File: src/rtl/ram_arb_pkg.sv
// Shared types and constants for the RAMHelper port arbiter.
package ram_arb_pkg;

   localparam int RAM_WORD_W = 64;
   localparam int ID_W       = 3;
   localparam int MAX_REQ    = 8;

   typedef enum logic [1:0] {
      IDLE   = 2'd0,
      ACCESS = 2'd1,
      RESP   = 2'd2
   } state_t;

endpackage

File: src/rtl/rr_arbiter.sv
// Combinational round-robin picker: first asserted request at or above
// rr_ptr, wrapping modulo NUM_REQ. The pointer itself lives in the parent.
module rr_arbiter
   import ram_arb_pkg::*;
#(
   parameter int NUM_REQ = 2
) (
   input  logic [NUM_REQ-1:0] req,
   input  logic [ID_W-1:0]    rr_ptr,
   output logic [NUM_REQ-1:0] grant,
   output logic [ID_W-1:0]    grant_idx,
   output logic               grant_vld
);

   // One extra bit so ptr + offset never overflows before the wrap.
   logic [ID_W:0] cand;

   // Walk offsets 0..NUM_REQ-1 from the pointer; the first hit wins.
   always_comb begin
      grant     = '0;
      grant_idx = '0;
      grant_vld = 1'b0;
      cand      = '0;
      for (int k = 0; k < NUM_REQ; k++) begin
         cand = {1'b0, rr_ptr} + (ID_W+1)'(k);
         if (cand >= (ID_W+1)'(NUM_REQ))
            cand = cand - (ID_W+1)'(NUM_REQ);
         for (int i = 0; i < NUM_REQ; i++) begin
            if (!grant_vld && (cand == (ID_W+1)'(i)) && req[i]) begin
               grant[i]  = 1'b1;
               grant_idx = ID_W'(i);
               grant_vld = 1'b1;
            end
         end
      end
   end

endmodule

File: src/rtl/ram_port_arbiter.sv
// Shares one RAMHelper port among NUM_REQ requesters, one access in flight.
// IDLE arbitrates, ACCESS drives the RAM for one cycle, RESP holds the result.
module ram_port_arbiter
   import ram_arb_pkg::*;
#(
   parameter int NUM_REQ = 2,
   parameter int IDX_W   = 64
) (
   input  logic                            clk,
   input  logic                            reset,
   input  logic [NUM_REQ-1:0]              req_valid,
   output logic [NUM_REQ-1:0]              req_ready,
   input  logic [NUM_REQ-1:0]              req_wen,
   input  logic [NUM_REQ*IDX_W-1:0]        req_idx,
   input  logic [NUM_REQ*RAM_WORD_W-1:0]   req_wdata,
   input  logic [NUM_REQ*RAM_WORD_W-1:0]   req_wmask,
   output logic                            resp_valid,
   output logic [ID_W-1:0]                 resp_id,
   output logic [RAM_WORD_W-1:0]           resp_rdata,
   input  logic                            resp_ready,
   output logic                            ram_en,
   output logic                            ram_wen,
   output logic [RAM_WORD_W-1:0]           ram_rIdx,
   output logic [RAM_WORD_W-1:0]           ram_wIdx,
   output logic [RAM_WORD_W-1:0]           ram_wdata,
   output logic [RAM_WORD_W-1:0]           ram_wmask,
   input  logic [RAM_WORD_W-1:0]           ram_rdata
);

   if (NUM_REQ < 1 || NUM_REQ > MAX_REQ) begin : g_bad_num_req
      $error("ram_port_arbiter: NUM_REQ must be 1..8");
   end

   state_t                state, state_nxt;
   logic [ID_W-1:0]       rr_ptr;
   logic [NUM_REQ-1:0]    grant;
   logic [ID_W-1:0]       grant_idx;
   logic                  grant_vld;
   logic                  hs;

   logic [IDX_W-1:0]      sel_idx;
   logic                  sel_wen;
   logic [RAM_WORD_W-1:0] sel_wdata, sel_wmask;

   logic [IDX_W-1:0]      cmd_idx;
   logic [ID_W-1:0]       cmd_id;
   logic [RAM_WORD_W-1:0] cmd_wdata, cmd_wmask;

   rr_arbiter #(.NUM_REQ(NUM_REQ)) u_arb (
      .req       (req_valid),
      .rr_ptr    (rr_ptr),
      .grant     (grant),
      .grant_idx (grant_idx),
      .grant_vld (grant_vld)
   );

   // Only IDLE offers a grant; the handshake is implied by a valid winner.
   assign req_ready = (state == IDLE) ? grant : '0;
   assign hs        = (state == IDLE) && grant_vld;

   // Pick the granted requester's command fields (grant is one-hot or zero).
   always_comb begin
      sel_idx   = '0;
      sel_wen   = 1'b0;
      sel_wdata = '0;
      sel_wmask = '0;
      for (int i = 0; i < NUM_REQ; i++) begin
         if (grant[i]) begin
            sel_idx   = req_idx[i*IDX_W +: IDX_W];
            sel_wen   = req_wen[i];
            sel_wdata = req_wdata[i*RAM_WORD_W +: RAM_WORD_W];
            sel_wmask = req_wmask[i*RAM_WORD_W +: RAM_WORD_W];
         end
      end
   end

   // State register.
   always_ff @(posedge clk or posedge reset) begin
      if (reset) state <= IDLE;
      else       state <= state_nxt;
   end

   // Next-state logic: ACCESS is always exactly one cycle.
   always_comb begin
      state_nxt = state;
      case (state)
         IDLE:    if (hs) state_nxt = ACCESS;
         ACCESS:  state_nxt = RESP;
         RESP:    if (resp_ready) state_nxt = IDLE;
         default: state_nxt = IDLE;
      endcase
   end

   // Round-robin pointer moves past the winner on each handshake.
   always_ff @(posedge clk or posedge reset) begin
      if (reset)
         rr_ptr <= '0;
      else if (hs)
         rr_ptr <= (grant_idx == ID_W'(NUM_REQ-1)) ? '0 : grant_idx + ID_W'(1);
   end

   // Command register plus registered RAM strobes. ram_en/ram_wen are high
   // only in the cycle after a handshake (ACCESS) and clear asynchronously,
   // so a reset during ACCESS cannot commit a write.
   always_ff @(posedge clk or posedge reset) begin
      if (reset) begin
         ram_en    <= 1'b0;
         ram_wen   <= 1'b0;
         cmd_idx   <= '0;
         cmd_id    <= '0;
         cmd_wdata <= '0;
         cmd_wmask <= '0;
      end else begin
         ram_en  <= hs;
         ram_wen <= hs & sel_wen;
         if (hs) begin
            cmd_idx   <= sel_idx;
            cmd_id    <= grant_idx;
            cmd_wdata <= sel_wdata;
            cmd_wmask <= sel_wmask;
         end
      end
   end

   // Response capture at the end of ACCESS; RAM commits at the same edge,
   // so writes return the pre-write word.
   always_ff @(posedge clk or posedge reset) begin
      if (reset) begin
         resp_rdata <= '0;
         resp_id    <= '0;
      end else if (state == ACCESS) begin
         resp_rdata <= ram_rdata;
         resp_id    <= cmd_id;
      end
   end

   assign resp_valid = (state == RESP);
   assign ram_rIdx   = RAM_WORD_W'(cmd_idx);
   assign ram_wIdx   = RAM_WORD_W'(cmd_idx);
   assign ram_wdata  = cmd_wdata;
   assign ram_wmask  = cmd_wmask;

endmodule

File: config.mk
export PLATFORM = asap7
export DESIGN_NAME = ram_port_arbiter
export DESIGN_NICKNAME = d
export VERILOG_FILES = /design/src/rtl/ram_arb_pkg.sv /design/src/rtl/rr_arbiter.sv /design/src/rtl/ram_port_arbiter.sv
export SDC_FILE = /design/constraint.sdc
export NUM_CORES = 1
export LEC_CHECK = 0
export ABC_AREA = 1
export BUFFER_PORTS_ARGS = -buffer_cell BUFx2_ASAP7_75t_R
export CORE_AREA = 1.5 1.5 25.5 25.7
export CORNER = BC
export CTS_BUF_LIST = BUFx4_ASAP7_75t_R BUFx8_ASAP7_75t_R BUFx16f_ASAP7_75t_R
export CTS_CLUSTER_SIZE = 16
export DETAILED_ROUTE_END_ITERATION = 6
export DIE_AREA = 0 0 27 27.2
export GPL_TIMING_DRIVEN = 0
export PLACE_DENSITY = 0.75
export SLEW_MARGIN = 25
export SYNTH_ARGS = -nofsm -noshare
export SYNTH_HDL_FRONTEND = slang
export SYNTH_SLANG_ARGS = --single-unit
File: constraint.sdc
# times in ps, capacitances in fF
create_clock -name clk -period 555 [get_ports clk]
set_clock_uncertainty 5 [all_clocks]
set_input_delay 27.75 -clock clk [delete_from_list [all_inputs] [get_ports clk]]
set_output_delay 27.75 -clock clk [all_outputs]
set_load 1 [all_outputs]
[Yosys cells after proc, flatten, opt, wreduce, memory -nomap -nowiden]
Index checks and enable logic that the tools add are counted.
Operators by class
  add/sub/neg operators: 4
  order comparisons: 2
  equality and inequality tests: 7
  mux-type cells: 25
  bitwise operators: 1
  reduce and logical (&&, ||, !) cells: 15
Operators with widths (number)
  64-bit two-way mux: 6
  1-bit two-way mux: 12
  4-bit by 1-bit equality test with 1-bit output, second input constant: 2
  1-bit logical AND: 8
  4-bit logical NOT: 2
  4-bit two-way mux: 2
  2-bit two-way mux: 3
  2-bit one-hot mux with 3 select lines: 1
  3-bit by 1-bit adder with 4-bit output, second input constant: 1
  4-bit by 2-bit >= comparator with 1-bit output, second input constant: 1
  3-bit by 2-bit subtractor with 4-bit output, second input constant: 1
  4-bit by 2-bit subtractor with 4-bit output, second input constant: 1
  3-bit by 1-bit adder with 3-bit output, second input constant: 1
  3-bit by 1-bit equality test with 1-bit output, second input constant: 1
  3-bit by 2-bit >= comparator with 1-bit output, second input constant: 1
  1-bit logical NOT: 3
  3-bit two-way mux: 1
  2-bit by 1-bit equality test with 1-bit output, second input constant: 1
  2-bit equality test, second input constant: 1
  2-bit logical NOT: 1
  2-bit by 1-bit inequality test with 1-bit output, second input constant: 1
  2-bit inequality test, second input constant: 1
  2-bit AND reduction: 1
  1-bit bitwise AND: 1
Storage, ports and cells
  register bits after elaboration: 269
  bits of input ports: 455
  output and inout port bits: 328
  logic and storage cells: 64

[Depth between registers and ports, before layout]
Gate-level depths: netlist of run 1.
  depth in word-level cells: 20
  gate-level depth with buffers: 8
  depth with buffers taken out: 6

[Modules after synthesis]
A second synthesis of run 1 with hierarchy kept.
Second synthesis, totals
  cell total of the unflattened synthesis: 2084
  area, all modules: 256.389 um^2
By module, submodules not included
  ram_port_arbiter: times used 1, cells an instance 2066, area each 254.815 um^2, seq. area each 101.973 um^2
  rr_arbiter: times used 1, cells an instance 18, area each 1.575 um^2, seq. area each 0.000 um^2

[Worst setup path before layout of run 1]
Ideal clock, no wire load.
  path kind: register -> register
  start point: register state[1]
  end point: register cmd_idx[0], in the netlist ram_rIdx[0]
  library setup time: 15.1 ps
  arrival time: 168.1 ps
  data required time: 534.9 ps
  path slack: 366.7 ps
  stages on the path, launching flop included: 8
  buffers on the path: 3
  period minus slack after synthesis: 188.3 ps
  cell sequence: DFFASRHQNx1 > AND2x2 > BUFx2 > NAND2x2 > BUFx3 > BUFx4f > NOR2x1 > AOI21x1
Between the ends
  cells in the longest elaborated chain, start to end: 2
RTL lines
  from (decl): line ram_port_arbiter.sv:34  | state_t state, state_nxt;
  from (signal assigned): line ram_port_arbiter.sv:80  | else state <= state_nxt;
  2-bit logical NOT: line ram_port_arbiter.sv:59  | assign hs = (state == IDLE) && grant_vld;
  1-bit logical AND: line ram_port_arbiter.sv:59
  to (signal assigned): line ram_port_arbiter.sv:117  | cmd_idx <= sel_idx;
  to (decl): line ram_port_arbiter.sv:45  | logic [IDX_W-1:0] cmd_idx;
Every way passes these cells.
A chain may end at the register's enable or synchronous reset.

[Final worst setup path of run 1]
  start point: register state[1]
  end point: output port req_ready[1]
Between the ends
  cells in the longest elaborated chain, start to end: 2
RTL lines
  2-bit logical NOT: line ram_port_arbiter.sv:58  | assign req_ready = (state == IDLE) ? grant : '0;
  2-bit two-way mux: line ram_port_arbiter.sv:58
  to (decl): line ram_port_arbiter.sv:12  | output logic [NUM_REQ-1:0] req_ready,
Every way passes these cells.

==> metrics.md, run 1 <==
| Metric | Value |
|---|---|
| Core area | 576.1 µm² |
| Largest net degree at the start of global routing | 46 |
| Worst Setup Start Kind | register |
| Row count | 89 |
| Reg2reg end | ram_wmask[23] |
| Yosys warns | 1 |
| Crit end category | output pin |
| Relative slew slack | 0.7185 |
| Fraction of the yosys area taken by sequential cells | 0.3794 |
| Switching portion of total power | 0.4336 |
| Root Buffer Master | BUFx8 |
| Post-Syn Instances | 2068 |
| Post-DRT Antenna Nets | 0 |
| Clock Latency Late Sink | 71 ps |
| Router iterations before antenna repair | 4 |
| Clock share of power | 0.103 |
| Actual slew at the worst max-slew pin | 90.08 ps |
| GR peak layer | M3 |
| Pre-CTS WS | 337.1 ps |
| CTS Buf Count | 20 |
| Reg clk slew, reported paths | 17 ps |
| Tot Pwr | 5.873 mW |
| Initial core utilization | 0.4561 |
| Grt M3 use | 0.3183 |
| M2 Use GR | 0.3167 |
| Post-route worst setup slack | 280.6 ps |
| FILL cells | 2117 |
| Hpwl dp | 7359 µm |
| Avg Inst Size Synth | 0.1271 µm² |
| DRC | 0 |
| Worst EP arrival | 242 ps |
| Congestion Overflow GR | 0 |
| Number of global-route vias before repair | 25176 |
| FF-to-FF Start | state[1] |
| Hold Startpoint | req_idx[114] |
| M4 global-route usage | 0.06571 |
| CP Launch Point | state[1] |
| Synthesized area | 262.8 µm² |
| RSZ-0062 raised after global routing | no |
| Clock Path Buffers | 3 |
| Die width | 27 µm |
| Combinational power share | 0.654 |
| Req. time, crit path | 522 ps |
| Period utilisation layout | 0.4944 |
| Maximum Capacitance Violations | 0 |
| CP max FO | 10 |
| Area Growth Syn to Fin | 64.22% |
| Final instance area | 431.6 µm² |
| Tmin final | 274.4 ps |
| First-pass GRT wire length | 14480 µm |
| Nets@finish | 4781 |
| Final setup vio count | 0 |
| Max Fclk | 3.645 GHz |
| #FFs+latches synth | 263 |
| Outcome | finished clean |
| Min-Delay Path Depth | 7 |
| Share of layout cells above drive strength 1 | 0.5172 |
| Cell Area, Placed | 338.2 µm² |
| Slew Viols, Final | 0 |
| CTS tree | built |
| All-layer global routing usage | 0.1565 |
| Post-Route WL | 11770 µm |
| Most common cell after layout, fill and taps aside | BUFx2 |
| R2R depth | 8 |
| Vias post-DR | 30875 |
| Vias per cell | 6.853 |
| Seq pwr share | 0.243 |
| Hold Path End | ram_rIdx[50] |
| # diodes | 0 |
| Fin Setup TNS | 0 ps |
| Full die area | 734.4 µm² |
| 1st-iter DRT viols | 673 |
| GPL Wtd Cong | 0.6148 |
| PortBufs | 779 |
| Synth cell types | 17 |
| HP Class | input pin to register |
| Post-CTS Setup Repair Bufs | 0 |
| CTS resizes | 0 |
| Worst vdd ir | 4.168 mV |
| Sw power | 2.546 mW |
| Depth of the CTS H-tree | 1 |
| Routed length per instance | 2.613 µm |
| P_int | 3.327 mW |
| Pwr/cell area | 13610 nW/µm² |
| Fin. Hold Viols | 0 |
| R2R setup slack | 310 ps |
| Total leakage power | 205.9 nW |
| Clock Sinks | 263 |
| Critical path class | register to output pin |
| Most frequent cells in the layout | BUFx2, INVx1, AOI21x1 |
| IO Count | 783 |
| Die H | 27.20 µm |
[state kept, by name, summed over array words and instances, names as in the netlist, 2 cells and up]
register and count:
state 2, resp_rdata 64, ram_wmask 64, ram_wdata 64, ram_rIdx 64
[cells by family (layout without fill, tap and decap cells)]
| group | after synthesis | in the layout | share of synthesized area |
|---|---|---|---|
| flip-flops | 263 | 263 | 0.3794 |
| AND/OR/NAND/NOR | 464 | 464 | 0.1547 |
| buffers and inverters | 695 | 2691 | 0.1446 |
| other | 2 | 265 | 0.0003329 |
| AO/OA/AOI/OAI | 644 | 644 | 0.3210 |
[what timing repair did]
action,4_1_cts,5_1_grt
endpoints found under the hold margin,299,255
endpoints found under the setup margin,0,0
hold buffers,665,523
[how the worst max path moves through the flow]
stage | endpoint | slack, ps | depth (start not counted)
global placement | resp_rdata[5] | -167 | 2
CTS | req_ready[1] | 278 | 5
floorplan | cmd_id[0] | 21 | 1
global route | req_ready[1] | 275 | 5
finish | req_ready[1] | 281 | 5
detailed placement | ram_rIdx[56] | 337 | 7
[synth_stat cells, drive strengths merged]
cell	n	area share
AOI211	191	0.13
AOI21	387	0.17
BUF	237	0.068
AO21	65	0.022
INV	458	0.076
DFFASRHQN	263	0.38
OAI21	1	0.00044
OR2	1	0.00033
NOR2	194	0.065
TIELO	1	0.00017
NAND2	202	0.067
AND3	65	0.022
TIEHI	1	0.00017
AND2	2	0.00067
[power groups by stage]
stage / Clock, mW / Sequential [mW] / Combinational, mW
finish: 0.605 / 1.43 / 3.84
floorplan: 0 / 1.43 / 2.13
global placement: 0 / 1.45 / 3.02
global route: 0.621 / 1.44 / 3.96
CTS: 0.601 / 1.41 / 3.51
detailed placement: 0 / 1.42 / 3.05
[area by class of cell]
cell class | count | area, µm² | area share
tie cells | 265 | 11.59 | 0.02686
flip-flops and latches | 263 | 99.70 | 0.2310
inverters | 458 | 20.06 | 0.04649
plain buffers | 237 | 17.96 | 0.04162
clock inverters | 1 | 0.3208 | 0.0007433
repair buffers | 1973 | 145.3 | 0.3367
well taps | 178 | 5.190 | 0.01203
multi-input cells | 1108 | 125.0 | 0.2897
clock buffers | 22 | 6.401 | 0.01483
[worst max-delay path, stage by stage, from the launching register on]
cell         delay, ps
DFFASRHQNx1         51
AND2x2              21
BUFx2               22
BUFx2               33
AND3x1              25
BUFx2               16
[metrics by stage]
step | hold WS (ps) | instances | util
2_1_floorplan | 26.67 | 2331 | -
3_3_place_gp | 35.88 | 3288 | 0.5837
3_5_place_dp | 36.25 | 3294 | 0.5871
4_1_cts | -30.44 | 3982 | 0.6829
5_1_grt | 0.1944 | 4505 | 0.7490
6_report | 1.743 | 4505 | 0.7490
[layer usage]
metal | part of all wire | wire length (µm)
M7 | 0.00017 | 2
M6 | 0.00051 | 6
M5 | 0.076 | 894
M4 | 0.16 | 1856
M3 | 0.50 | 5866
M2 | 0.27 | 3147
Note: power is estimated with default switching activity, not from simulation.
==> run 2, diff against run 1 <==
clock period = 280 ps   (was 555 ps; I/O delays follow)
==> run 2 against run 1 <==
Effect of this change: the flow now finishes with violations (negative hold slack); sequential share of layout area decreased by 0.99 points; global-route usage about the same; cell count up 6.0%; count of clock-buffer cells in the layout shrank 1; worst setup slack worse by 260 ps; first-iteration DRC count down 3.3%; core utilization grew 3.4 points; sequential cell count unchanged; largest power group unchanged.
==> metrics.md, run 2 (synthesis results as in run 1) <==
| Metric | Value |
|---|---|
| Outcome | finished, violations left (was finished clean) |
| Failing checks | negative hold slack |
| Full die area | 734.4 µm² (unchanged) |
| Cell Area, Placed | 337.6 µm² (was 338.2 µm²) |
| Pre-CTS WS | 62.37 ps (was 337.1 ps) |
| Relative slew slack | 0.4249 (was 0.7185) |
| Hold_ws | -25.43 ps (was 1.743 ps) |
| Row count | 89 (unchanged) |
| Largest net degree at the start of global routing | 71 (was 46) |
| Critical path class | register to output pin (unchanged) |
| Post-Route WL | 12870 µm (was 11770 µm) |
| Root Buffer Master | BUFx8 (unchanged) |
| Depth of the CTS H-tree | 1 (unchanged) |
| Initial core utilization | 0.4561 (unchanged) |
| Tmin final | 257.5 ps |
| # diodes | 0 (unchanged) |
| Die width | 27 µm (unchanged) |
| Die H | 27.20 µm (unchanged) |
| CTS resizes | 0 (unchanged) |
| Routed length per instance | 2.695 µm (was 2.613 µm) |
| Actual slew at the worst max-slew pin | 184.0 ps (was 90.08 ps) |
| Clock Latency Late Sink | 70 ps (was 71 ps) |
| Area Growth Syn to Fin | 71.59% (was 64.22%) |
| Fin. Hold Viols | 20 (was 0) |
| Clock Path Buffers | 3 (unchanged) |
| CTS Buf Count | 20 (unchanged) |
| Post-route worst setup slack | 22.52 ps (was 280.6 ps) |
| CP max FO | 10 (unchanged) |
| IO Count | 783 (unchanged) |
| Slew Viols, Final | 0 (unchanged) |
| CTS tree | built (unchanged) |
| 1st-iter DRT viols | 651 (was 673) |
| Number of global-route vias before repair | 25308 (was 25176) |
| Maximum Capacitance Violations | 0 (unchanged) |
| All-layer global routing usage | 0.1565 (about the same) |
| Crit end category | output pin (unchanged) |
| DRC | 0 (unchanged) |
| Worst Setup Start Kind | register (unchanged) |
| GPL Wtd Cong | 0.6215 (was 0.6148) |
| Congestion Overflow GR | 0 (unchanged) |
| Worst EP arrival | 238 ps (was 242 ps) |
| Vias post-DR | 33439 (was 30875) |
| Vias per cell | 7.000 (was 6.853) |
| Period utilisation layout | 0.9196 |
| Clock Sinks | 263 (unchanged) |
| RSZ-0062 raised after global routing | no (unchanged) |
| Total leakage power | 217.3 nW (was 205.9 nW) |
| First-pass GRT wire length | 14480 µm (about the same) |
| Final instance area | 450.9 µm² (was 431.6 µm²) |
| Core area | 576.1 µm² (unchanged) |
| Hpwl dp | 7377 µm (was 7359 µm) |
| Nets@finish | 5054 (was 4781) |
| Most frequent cells in the layout | BUFx2, INVx1, AOI21x1 (unchanged) |
| Pwr/cell area | 26900 nW/µm² (was 13610 nW/µm²) |
| Most common cell after layout, fill and taps aside | BUFx2 (unchanged) |
| Reg clk slew, reported paths | 12 ps (was 17 ps) |
| Worst vdd ir | 9.522 mV (was 4.168 mV) |
| PortBufs | 779 (unchanged) |
| Post-DRT Antenna Nets | 0 (unchanged) |
| Router iterations before antenna repair | 4 (unchanged) |
| Share of layout cells above drive strength 1 | 0.5458 (was 0.5172) |
| HP Class | input pin to register (unchanged) |
| Final setup vio count | 0 (unchanged) |
| Req. time, crit path | 261 ps (was 522 ps) |
| Tot Pwr | 12.13 mW (was 5.873 mW) |
| Max Fclk | 3.884 GHz |
==> run 2: path summary, 6_finish.rpt <==
path | startpoint | endpoint | slack [ps] | cells past startpoint
setup reg to reg | state[1] | ram_wdata[59] | 28 | 9
hold reg to reg | cmd_id[0] | cmd_id[0] | 38 | 1
setup / recovery | state[1] | req_ready[1] | 23 | 5
hold / removal | req_idx[117] | ram_rIdx[53] | -25 | 6
min in group asynchronous | reset | ram_wmask[21] | 6 | 7
max in group asynchronous | reset | ram_rIdx[5] | 32 | 10
==> run 2: routing by layer <==
layer | track usage | vias up | wire length [µm]
M2 | 0.3188 | 16644 | 3213
M5 | 0.06926 | 26 | 1159
M7 | 0.0006102 | - | 9
M4 | 0.06404 | 1014 | 2184
M3 | 0.3167 | 4549 | 6284
M6 | 0 | 4 | 20
M1 | - | 11202 | -
==> run 2: what timing repair did <==
item | CTS | global route
hold endpoints to repair | 400 | 260
setup buffers | 0 | 0
setup endpoints to repair | 0 | 0
hold buffers | 665 | 798
==> run 2: layout make-up <==
class	count	area, µm²
repair buffers	2246	164.7
fillers	1758	125.2
multi-input cells	1108	125.0
flip-flops and latches	263	99.70
inverters	458	20.11
plain buffers	237	17.96
tie cells	265	11.59
clock buffers	21	6.299
well taps	178	5.190
clock inverters	1	0.3499
==> run 2: critical path, cell delays in order (launching register included) <==
cell	delay [ps]
DFFASRHQNx1	50
AND2x2	20
BUFx2	22
BUFx2	34
AND3x1	24
BUFx2	16
==> run 2: power breakdown <==
part	switching [mW]	leakage (nW)	total (mW)	internal [mW]
Clock	0.548	6.44	1.19	0.640
Combinational	4.44	180	8.10	3.66
Sequential	0.272	31.3	2.84	2.57
Total	5.26	217	12.1	6.87
==> run 2: per-stage QoR <==
stage,utilization,cells,TNS (ps),hold slack (ps)
2_1_floorplan,-,2331,0,12.92
3_3_place_gp,0.5837,3288,-20998,26.33
3_5_place_dp,0.5860,3292,0,19.15
4_1_cts,0.6817,3979,0,-45.36
5_1_grt,0.7827,4777,0,-25.44
6_report,0.7827,4777,0,-25.43
==> run 3, diff against run 2 <==
CORE_AREA = not set   (was 1.5 1.5 25.5 25.7)
CORE_ASPECT_RATIO = 1.25   (was not set)
CORE_MARGIN = 1.5   (was not set)
CORE_UTILIZATION = 30   (was not set)
DIE_AREA = not set   (was 0 0 27 27.2)
PLACE_DENSITY = not set   (was 0.75)
==> run 3 against run 2 <==
Effect of this change: the run still ends with negative hold slack unresolved; critical path depth stayed put; cell count up 3.9%; die area increased by 45%; worst hold slack lost 2.6 ps; critical path type unchanged; largest power group unchanged.
==> metrics.md, run 3 (synthesis results as in run 1) <==
| Metric | Value |
|---|---|
| Fin. Hold Viols | 73 (was 20) |
| Depth of the CTS H-tree | 1 (unchanged) |
| Reg clk slew, reported paths | 12 ps (about the same) |
| Worst EP arrival | 247 ps (was 238 ps) |
| PortBufs | 779 (unchanged) |
| Clock share of power | 0.098 (about the same) |
| IO Count | 783 (unchanged) |
| Actual slew at the worst max-slew pin | 199.1 ps (was 184.0 ps) |
| Cell Area, Placed | 341.4 µm² (was 337.6 µm²) |
| Critical path's slowest cell | DFFASRHQNx1 (unchanged) |
| Largest net degree at the start of global routing | 71 (unchanged) |
| Total leakage power | 220.0 nW (was 217.3 nW) |
| Req. time, crit path | 261 ps (about the same) |
| Hpwl dp | 7678 µm (was 7377 µm) |
| Die width | 29.47 µm (was 27 µm) |
| WP depth | 5 (unchanged) |
| Tmin final | 266.4 ps (was 257.5 ps) |
| Row count | 122 (was 89) |
| CP most frequent cell | BUFx2 (unchanged) |
| Congestion Overflow GR | 0 (unchanged) |
| All-layer global routing usage | 0.1093 (was 0.1565) |
| HP Class | input pin to register (unchanged) |
| Area Growth Syn to Fin | 74.70% (was 71.59%) |
| GPL Wtd Cong | 0.5934 (was 0.6215) |
| Clock Path Buffers | 3 (unchanged) |
| Switching portion of total power | 0.4118 (was 0.4337) |
| Routed length per instance | 2.166 µm (was 2.695 µm) |
| Slew Viols, Final | 0 (unchanged) |
| Final instance area | 459.1 µm² (was 450.9 µm²) |
| Crit path max-delay family | buffers and inverters (unchanged) |
| RSZ-0062 raised after global routing | no (unchanged) |
| Most common cell after layout, fill and taps aside | BUFx2 (unchanged) |
| Initial core utilization | 0.3015 (was 0.4561) |
| Worst vdd ir | 10.79 mV (was 9.522 mV) |
| Nets@finish | 5114 (was 5054) |
| Vias post-DR | 29217 (was 33439) |
| Critical path class | register to output pin (unchanged) |
| First-pass GRT wire length | 14440 µm (was 14480 µm) |
| Worst stage delay on the critical path | 49 ps (was 50 ps) |
| Tot Pwr | 12.18 mW (was 12.13 mW) |
| Seq pwr share | 0.229 (was 0.234) |
| Core area | 871.6 µm² (was 576.1 µm²) |
| Fin Setup TNS | 0 ps (unchanged) |
| Ordered list of cells on the worst path | AND2x2, BUFx2, BUFx2, AND3x1, BUFx2 (unchanged) |
| Die H | 36.09 µm (was 27.20 µm) |
| Hold_ws | -28.00 ps (was -25.43 ps) |
| Clock Latency Late Sink | 75 ps (was 70 ps) |
| Vias per cell | 5.885 (was 7.000) |
| P_int | 7.162 mW (was 6.869 mW) |
| Router iterations before antenna repair | 4 (unchanged) |
| Failing checks | negative hold slack (unchanged) |
| # diodes | 0 (unchanged) |
| Min-Delay Path Depth | 6 (unchanged) |
| Period utilisation layout | 0.9514 (was 0.9196) |
| Crit end category | output pin (unchanged) |
| Post-Route WL | 10760 µm (was 12870 µm) |
| Relative slew slack | 0.3777 (was 0.4249) |
| Outcome | finished, violations left (unchanged) |
| Root Buffer Master | BUFx8 (unchanged) |
| Number of global-route vias before repair | 24017 (was 25308) |
| 1st-iter DRT viols | 311 (was 651) |
| Full die area | 1064 µm² (was 734.4 µm²) |
| Clock Sinks | 263 (unchanged) |
| DRC | 0 (unchanged) |
| Sw power | 5.015 mW (was 5.261 mW) |
| Share of layout cells above drive strength 1 | 0.5516 (was 0.5458) |
| CTS tree | built (unchanged) |
| Final setup vio count | 0 (unchanged) |
| Worst Setup Start Kind | register (unchanged) |
| CP max FO | 10 (unchanged) |
| Maximum Capacitance Violations | 0 (unchanged) |
| CTS Buf Count | 20 (unchanged) |
| R2R depth | 9 (unchanged) |
| Pwr/cell area | 26520 nW/µm² (was 26900 nW/µm²) |
| Post-DRT Antenna Nets | 0 (unchanged) |
| Most frequent cells in the layout | BUFx2, INVx1, AOI21x1 (unchanged) |
| Buf+Inv Stages, Crit Path | 3 (unchanged) |
| Combinational power share | 0.673 (was 0.668) |
| Max Fclk | 3.754 GHz (was 3.884 GHz) |
| CTS resizes | 0 (unchanged) |
run 3: changes by cell type in the layout (fill, tap and decap cells not counted):
cell / change
BUFx16f: -1
BUFx2: +60
CKINVDCx12: +1
run 3: through the flow:
step | util | instances | setup slack [ps]
final | 0.5267 | 4965 | 13.60
after global routing | 0.5267 | 4965 | 2.355
after CTS | 0.4572 | 4134 | 6.659
after detailed placement | 0.3917 | 3420 | 36.56
after global placement | 0.3901 | 3416 | -113.9
after floorplan | - | 2331 | 14.71
run 3: final timing paths:
kind | to | slack [ps] | from
max in group asynchronous | ram_rIdx[10] | 102 | reset
setup / recovery | req_ready[1] | 14 | state[1]
hold reg to reg | cmd_id[0] | 38 | cmd_id[0]
hold / removal | ram_wdata[40] | -28 | req_wdata[104]
min in group asynchronous | ram_wmask[23] | 11 | reset
setup reg to reg | ram_wmask[55] | 19 | rr_ptr[0]
run 3: worst min-delay path: cells and delay by family:
| kind | cells | cell delay [ps] |
|---|---|---|
| AO/OA/AOI/OAI | 2 | 12 |
| buffers and inverters | 3 | 28 |
| AND/OR/NAND/NOR | 1 | 8 |
run 3: repair_timing:
action                                 CTS  global route
setup buffers                            0             0
hold buffers                           692           831
endpoints found under the hold margin  453           260
run 3: final cells by class:
cell class / instances / area, µm²
Timing Repair Buffer: 2306 / 169.1
Buffer: 237 / 17.96
Multi-Input combinational cell: 1108 / 125.0
Tap cell: 306 / 8.923
Fill cell: 4388 / 412.5
Sequential cell: 263 / 99.70
Tie cell: 265 / 11.59
Clock inverter: 2 / 0.7290
Clock buffer: 20 / 5.978
Inverter: 458 / 20.11
run 3: power groups by stage:
stage / Combinational (mW) / Sequential (mW) / Clock (mW)
finish: 8.20 / 2.79 / 1.19
global route: 8.60 / 2.82 / 1.25
CTS: 7.06 / 2.79 / 1.21
detailed placement: 6.11 / 2.82 / 0
global placement: 6.09 / 2.84 / 0
floorplan: 4.22 / 2.82 / 0
run 3: routing by layer:
layer	up-vias	global-route usage	routed length, µm
M4	515	0.04794	1413
M6	2	0	0
M5	4	0.05024	695
M2	15216	0.2330	3560
M7	-	0	0
M3	2158	0.2079	5086
M1	11322	-	-
